**src/rtl/mem_dma_if.sv**
```systemverilog
// mem_dma_if: control and memory-port signals of the block copy/fill engine
interface mem_dma_if #(parameter int AW = 16, parameter int DW = 16, parameter int LW = 16);
  logic start;
  logic mode;
  logic [AW-1:0] src_addr;
  logic [AW-1:0] dst_addr;
  logic [LW-1:0] len;
  logic [DW-1:0] fill_val;
  logic busy;
  logic done;
  logic [LW-1:0] remaining;
  logic [AW-1:0] mem_addr;
  logic [DW-1:0] mem_wdata;
  logic mem_wr;
  logic [DW-1:0] mem_rdata;
  modport master (
    output start, mode, src_addr, dst_addr, len, fill_val, mem_rdata,
    input busy, done, remaining, mem_addr, mem_wdata, mem_wr
  );
  modport slave (
    input start, mode, src_addr, dst_addr, len, fill_val, mem_rdata,
    output busy, done, remaining, mem_addr, mem_wdata, mem_wr
  );
endinterface

```
**src/rtl/mem_dma_initiator.sv**
```systemverilog
// mem_dma_initiator: block copy/fill engine issuing one single-port memory access per cycle
module mem_dma_initiator #(parameter int AW = 16, parameter int DW = 16, parameter int LW = 16) (
  input logic clk,
  input logic rst,
  mem_dma_if.slave bus
);
  typedef enum logic [1:0] {IDLE, READ, WRITE, DONE} state_t;
  state_t r_state, w_next;
  logic r_mode;
  logic [AW-1:0] r_src, r_dst;
  logic [LW-1:0] r_rem;
  logic [DW-1:0] r_fill, r_rbuf;
  logic w_read, w_write;
  assign w_read  = r_state == READ;
  assign w_write = r_state == WRITE;
  always_comb begin
    w_next = IDLE;
    w_next = r_state == IDLE  ? (bus.start ? (bus.len == '0 ? DONE : bus.mode ? WRITE : READ) : IDLE) :
             r_state == READ  ? WRITE :
             r_state == WRITE ? (r_rem == LW'(1) ? DONE : r_mode ? WRITE : READ) :
             IDLE;
  end
  assign bus.busy      = w_read | w_write;
  assign bus.done      = r_state == DONE;
  assign bus.mem_wr    = w_write;
  assign bus.mem_addr  = w_read ? r_src : w_write ? r_dst : '0;
  assign bus.mem_wdata = w_write ? (r_mode ? r_fill : r_rbuf) : '0;
  assign bus.remaining = r_rem;
  always_ff @(posedge clk) begin
    if (rst) begin
      r_state <= IDLE;
      r_mode  <= 1'b0;
      r_src   <= '0;
      r_dst   <= '0;
      r_rem   <= '0;
      r_fill  <= '0;
      r_rbuf  <= '0;
    end else begin
      r_state <= w_next;
      if (r_state == IDLE && bus.start) begin
        r_mode <= bus.mode;
        r_src  <= bus.src_addr;
        r_dst  <= bus.dst_addr;
        r_rem  <= bus.len;
        r_fill <= bus.fill_val;
      end
      if (w_read) r_rbuf <= bus.mem_rdata;
      if (w_write) begin
        r_dst <= r_dst + AW'(1);
        if (!r_mode) r_src <= r_src + AW'(1);
        r_rem <= r_rem - LW'(1);
      end
    end
  end
endmodule

```
**src/flat_wrapper.sv**
```systemverilog
// flat-port wrapper written by rule: the top's interface ports become plain ports
module mem_dma_initiator_flat 
#(parameter int AW = 16, parameter int DW = 16, parameter int LW = 16)
  (clk, rst, bus_start, bus_mode, bus_src_addr, bus_dst_addr, bus_len, bus_fill_val, bus_mem_rdata, bus_busy, bus_done, bus_remaining, bus_mem_addr, bus_mem_wdata, bus_mem_wr);
  mem_dma_if #(.AW(AW), .DW(DW), .LW(LW)) bus_i ();
  input logic clk;
  input logic rst;
  input wire logic [$bits(bus_i.start)-1:0] bus_start;
  input wire logic [$bits(bus_i.mode)-1:0] bus_mode;
  input wire logic [$bits(bus_i.src_addr)-1:0] bus_src_addr;
  input wire logic [$bits(bus_i.dst_addr)-1:0] bus_dst_addr;
  input wire logic [$bits(bus_i.len)-1:0] bus_len;
  input wire logic [$bits(bus_i.fill_val)-1:0] bus_fill_val;
  input wire logic [$bits(bus_i.mem_rdata)-1:0] bus_mem_rdata;
  output wire logic [$bits(bus_i.busy)-1:0] bus_busy;
  output wire logic [$bits(bus_i.done)-1:0] bus_done;
  output wire logic [$bits(bus_i.remaining)-1:0] bus_remaining;
  output wire logic [$bits(bus_i.mem_addr)-1:0] bus_mem_addr;
  output wire logic [$bits(bus_i.mem_wdata)-1:0] bus_mem_wdata;
  output wire logic [$bits(bus_i.mem_wr)-1:0] bus_mem_wr;
  assign bus_i.start = bus_start;
  assign bus_i.mode = bus_mode;
  assign bus_i.src_addr = bus_src_addr;
  assign bus_i.dst_addr = bus_dst_addr;
  assign bus_i.len = bus_len;
  assign bus_i.fill_val = bus_fill_val;
  assign bus_i.mem_rdata = bus_mem_rdata;
  assign bus_busy = bus_i.busy;
  assign bus_done = bus_i.done;
  assign bus_remaining = bus_i.remaining;
  assign bus_mem_addr = bus_i.mem_addr;
  assign bus_mem_wdata = bus_i.mem_wdata;
  assign bus_mem_wr = bus_i.mem_wr;
  mem_dma_initiator #(.AW(AW), .DW(DW), .LW(LW)) u_core (.clk(clk), .rst(rst), .bus(bus_i));
endmodule
```
**config.mk**
```make
export PLATFORM = ihp-sg13g2
export DESIGN_NAME = mem_dma_initiator_flat
export DESIGN_NICKNAME = d
export VERILOG_FILES = /design/src/rtl/mem_dma_if.sv /design/src/rtl/mem_dma_initiator.sv /design/src/flat_wrapper.sv
export SDC_FILE = /design/constraint.sdc
export NUM_CORES = 1
export LEC_CHECK = 0
export BUFFER_PORTS_ARGS = -buffer_cell sg13g2_buf_2
export CORE_ASPECT_RATIO = 2
export CORE_MARGIN = 25
export CORE_UTILIZATION = 40
export DETAILED_ROUTE_END_ITERATION = 8
export SKIP_CTS_REPAIR_TIMING = 1
export SYNTH_ARGS = -nofsm -noshare
export SYNTH_HDL_FRONTEND = slang
export SYNTH_SLANG_ARGS = --single-unit
```
**constraint.sdc**
```tcl
create_clock -name clk -period 1.38 [get_ports clk]
set_input_delay 0.414 -clock clk [delete_from_list [all_inputs] [get_ports clk]]
set_output_delay 0.414 -clock clk [all_outputs]
set_load 0.05 [all_outputs]
```
==> results.rst <==
.. list-table::
   :header-rows: 1

   * - Metric
     - Value
   * - Result of the run
     - finished with violations
   * - Violated checks
     - fanout limit, setup timing
   * - Maximum count of clock buffers along a single path
     - 2
   * - Antenna violations before repair
     - 0
   * - Grt Metal4 use
     - less than 1%
   * - Core Area
     - 22000 um2
   * - Via count of the first global-routing pass
     - ~5300
   * - Net switching fraction of the power
     - between 20% and 30%
   * - Metal3 Usage GRT
     - around 12%
   * - FF-to-FF path depth
     - 10
   * - Cell at the root of the clock tree
     - sg13g2_buf_8
   * - Hpwl dp
     - around 20 mm
   * - Number of instances in the synthesized netlist
     - 620
   * - Startpoint types
     - flop
   * - Post-detailed-routing wire length
     - around 24 mm
   * - Pin count of the biggest net entering global routing
     - 17
   * - Sequential power share
     - between 40% and 50%
   * - Fin. max-slew vios
     - 0
   * - Number of standard-cell rows in the floorplan
     - 55
   * - CP Cell Sequence
     - nand2b_2 > buf_4 > buf_4 > a21oi_2 > buf_8
   * - Final standard cell count with taps included and fillers excluded
     - around 910
   * - Combinational cell fraction of total power
     - between 10 and 15%
   * - Flop and latch count out of synthesis
     - 83
   * - Global-route wire length before repair
     - about 37 mm
   * - Final TNS setup
     - -1.64 ns
   * - Worst reg2reg startpoint
     - u_core.r_state[0]
   * - Total via count after detailed routing
     - around 5300
   * - Final critical-path share of the clock period
     - 105%
   * - Initial Utilization
     - approximately two fifths
   * - Simple-gate area share of the yosys netlist
     - between 20% and 30%
   * - GRT Residual Overflow
     - 0
   * - Count of inserted antenna diode cells
     - 0
   * - Max-cap violations
     - 0
   * - Terminus of the critical flop-to-flop path
     - u_core.r_src[9]
   * - Final Instance Area
     - 12700 um2
   * - Total global-route track usage
     - just over 8%
   * - Average instance area after synthesis
     - between 10 and 15 um2
   * - Critical path required time
     - 0.97 ns
   * - Routed len/inst
     - 26.8 um
   * - Largest vdd supply drop
     - around 7.4 mV
   * - Proportion of synthesized area in mux cells
     - 1.01%
   * - Sw Pwr
     - roughly 0.0015 W
   * - Share of total power in the clock network
     - a little over a third
   * - DRC violation total after the first TritonRoute iteration
     - ~320
   * - DRC violations left
     - 0
   * - Final setup viols
     - 32
   * - Slew at the pin with the worst max-slew slack
     - roughly 0.28 ns
   * - Slowest library cell on the worst path
     - sg13g2_dfrbpq_2
   * - Compound-cell area share of the yosys netlist
     - ~20%
   * - Static leakage
     - between 600 and 700 nW
   * - Portion of the post-synthesis area used by sequential elements
     - a little under half
   * - Max Fanout on Critical Path
     - 6
   * - Register area
     - about 4100 um2
   * - Global placement routability congestion
     - 0.558
   * - Area of the die
     - roughly 41000 um2
   * - Reg-to-reg slack, setup
     - roughly 0.030 ns
   * - Clock transition at the registers of the reported paths
     - about 0.030 ns
   * - TritonCTS clock tree
     - built
   * - Worst hold path endpoint
     - u_core.r_rbuf[2]
   * - Arrival time of the worst setup path
     - between 1 and 1.5 ns
   * - Type of element capturing the critical path
     - primary output
   * - Count of TritonRoute iterations in the first routing pass
     - 4
   * - Synthesized area
     - ~9000 um2
   * - Post-synth top flop
     - sg13g2_dfrbpq_1
   * - Number of top-level design ports
     - around 140
   * - Net total in the final layout
     - 981
   * - CP dominant cell by count
     - sg13g2_buf_4
   * - Post-route antenna net violation count
     - 0
   * - Slack of the critical path
     - -0.0690 ns
   * - Bufs and invs on worst path
     - 3
   * - Number of clock buffers inserted by TritonCTS
     - 17
   * - TritonCTS Sinks
     - 83
   * - Share of post-route cells with drive strength above 1
     - about a quarter
   * - Total placed instance area
     - 11000 um2
   * - Share of the synthesized netlist area taken by xor and xnor gates
     - 0.645%
   * - Power after layout
     - 0.00721 W
   * - Worst hold path cell count
     - 3
   * - Port Buffer Count
     - approximately 130
   * - Dominant delay contributor by cell family on the critical path
     - buffers and inverters
   * - Internal power consumption
     - ~0.0057 W
   * - Cell variety after synth
     - 37
   * - Critical path class
     - reg2out
   * - Die Y-Extent
     - around 260 um
   * - Number of fill cells in the layout
     - roughly 1300
   * - Max Clk Rate
     - between 0.6 and 0.7 GHz
   * - Footprint of the multi-input gates
     - roughly 4300 um2
   * - Count of warnings emitted by yosys
     - 1
   * - Setup clock skew after layout
     - 0.00452 ns
   * - Power per cell area
     - around 570 nW/um2
   * - Minimum clock period
     - 1.45 ns
   * - Number of placed instances with taps included
     - between 800 and 900
   * - Largest family of logic cells by synthesized area
     - simple AND/OR/NAND/NOR gates
   * - Unrepaired setup endpoints after global routing
     - yes
   * - Number of H-tree levels
     - 4
   * - Startpoint of the lowest-slack hold path
     - bus_mem_rdata[2]
   * - Hold crit path type
     - in2reg
   * - Global routing usage on Metal2
     - between 20% and 30%
   * - Synthesis-to-finish area growth
     - 40.5%
   * - Tap Cells
     - 0
   * - Rel. slew slack
     - between 80% and 90%
   * - Via-per-instance ratio
     - 5.84
   * - Max-fanout violation count
     - 1
   * - Source-to-sink clock delay at the later pin of the worst-skew pair
     - 0.29 ns
   * - Die width
     - approximately 160 um
   * - Crit-path max cell delay
     - approximately 0.19 ns
   * - Final Hold Fails
     - 0
   * - Most crowded layer after global routing
     - Metal2
-- area by class of cell --
cell class | count | share of cell area [%]
multi-input cells | 450 | 34.2
tie cells | 83 | 4.76
flip-flops and latches | 83 | 32.2
repair buffers | 227 | 20.7
inverters | 35 | 1.68
clock buffers | 17 | 5.92
clock inverters | 13 | 0.559
-- cells by family (layout without fill, tap and decap cells) --
logic type,after synthesis,count (layout)
AO/OA/AOI/OAI,180,180
XOR/XNOR,4,4
buffers and inverters,86,292
flip-flops,83,83
multiplexers,5,5
other,1,83
AND/OR/NAND/NOR,261,261
-- how the worst max path moves through the flow --
stage / startpoint / end / slack, ns / cells after the start
after floorplan: u_core.r_state[0] / bus_mem_wdata[0] / -0.009 / 5
after global placement: bus_start / u_core.r_src[7] / 0.07 / 6
after detailed placement: bus_start / u_core.r_src[13] / 0.04 / 6
after CTS: u_core.r_state[0] / bus_mem_wdata[14] / -0.23 / 5
after global routing: u_core.r_state[0] / bus_mem_addr[7] / -0.14 / 6
final: u_core.r_state[0] / bus_mem_wdata[2] / -0.07 / 5
-- stage by stage --
step	utilization, %	worst slack [ns]	hold WS (ns)
6_report	57.6	-0.0690	0.291
5_1_grt	57.6	-0.142	0.268
4_1_cts	53.9	-0.230	0.270
3_5_place_dp	50.2	0.0436	0.290
3_3_place_gp	50.2	0.0731	0.285
2_1_floorplan	-	-0.00882	0.278
-- synthesized netlist by cell type, types with 7 or more instances --
cell type / instances / area share (%)
sg13g2_nand2_1: 121 / 9.8
sg13g2_a21oi_1: 99 / 10
sg13g2_dfrbpq_1: 83 / 45
sg13g2_a22oi_1: 40 / 4.8
sg13g2_nor2_1: 40 / 3.2
sg13g2_inv_1: 34 / 2.1
sg13g2_o21ai_1: 27 / 2.7
sg13g2_buf_1: 25 / 2.0
sg13g2_and2_1: 14 / 1.4
sg13g2_nor3_1: 14 / 1.4
sg13g2_buf_2: 13 / 1.3
sg13g2_nand3_1: 13 / 1.3
sg13g2_a221oi_1: 11 / 1.8
sg13g2_nor4_1: 10 / 1.2
sg13g2_buf_4: 8 / 1.3
sg13g2_nor2b_1: 8 / 0.81
sg13g2_nand4_1: 7 / 0.85
-- cells in the final DEF, fill, tap and decap left out, drive strengths merged --
| cell type | n |
|---|---|
| a21o | 2 |
| a21oi | 100 |
| a221oi | 11 |
| a22oi | 40 |
| and2 | 14 |
| and3 | 5 |
| and4 | 3 |
| buf | 244 |
| dfrbpq | 83 |
| inv | 48 |
| mux2 | 5 |
| nand2 | 122 |
| nand2b | 6 |
| nand3 | 13 |
| nand3b | 4 |
| nand4 | 7 |
| nor2 | 41 |
| nor2b | 8 |
| nor3 | 19 |
| nor4 | 15 |
| o21ai | 27 |
| or2 | 1 |
| or3 | 1 |
| or4 | 2 |
| tiehi | 83 |
| xnor2 | 1 |
| xor2 | 3 |
-- sequential cells by signal, indices dropped and copies added (netlist names) --
| signal | count |
|---|---|
| u_core.r_rbuf | 16 |
| u_core.bus.remaining | 16 |
| u_core.r_fill | 16 |
| u_core.r_dst | 16 |
| u_core.r_state | 2 |
| u_core.r_src | 16 |
| u_core.r_mode | 1 |
-- power by group through the flow --
stage	clock, W	sequential [W]	combinational (W)
6_report	0.00258	0.00360	0.00103
2_1_floorplan	0	0.00366	0.000559
3_3_place_gp	0	0.00362	0.000916
5_1_grt	0.00272	0.00362	0.00113
3_5_place_dp	0	0.00362	0.000933
4_1_cts	0.00261	0.00360	0.000938
-- layer usage --
metal	routed length [um]	part of all wire, %
Metal5	5	0.021
Metal4	966	4.0
Metal3	10100	41
Metal2	13300	55
-- worst register-to-register path, stage by stage, from the launching register on --
cell,delay (ns)
sg13g2_dfrbpq_2,0.19
sg13g2_nand2b_2,0.14
sg13g2_buf_1,0.09
sg13g2_buf_1,0.07
sg13g2_buf_1,0.07
sg13g2_buf_4,0.11
sg13g2_nor4_2,0.15
sg13g2_buf_2,0.14
sg13g2_and3_1,0.14
sg13g2_nor2_1,0.05
sg13g2_nor3_1,0.08
Power figures use the tool's default switching activity.
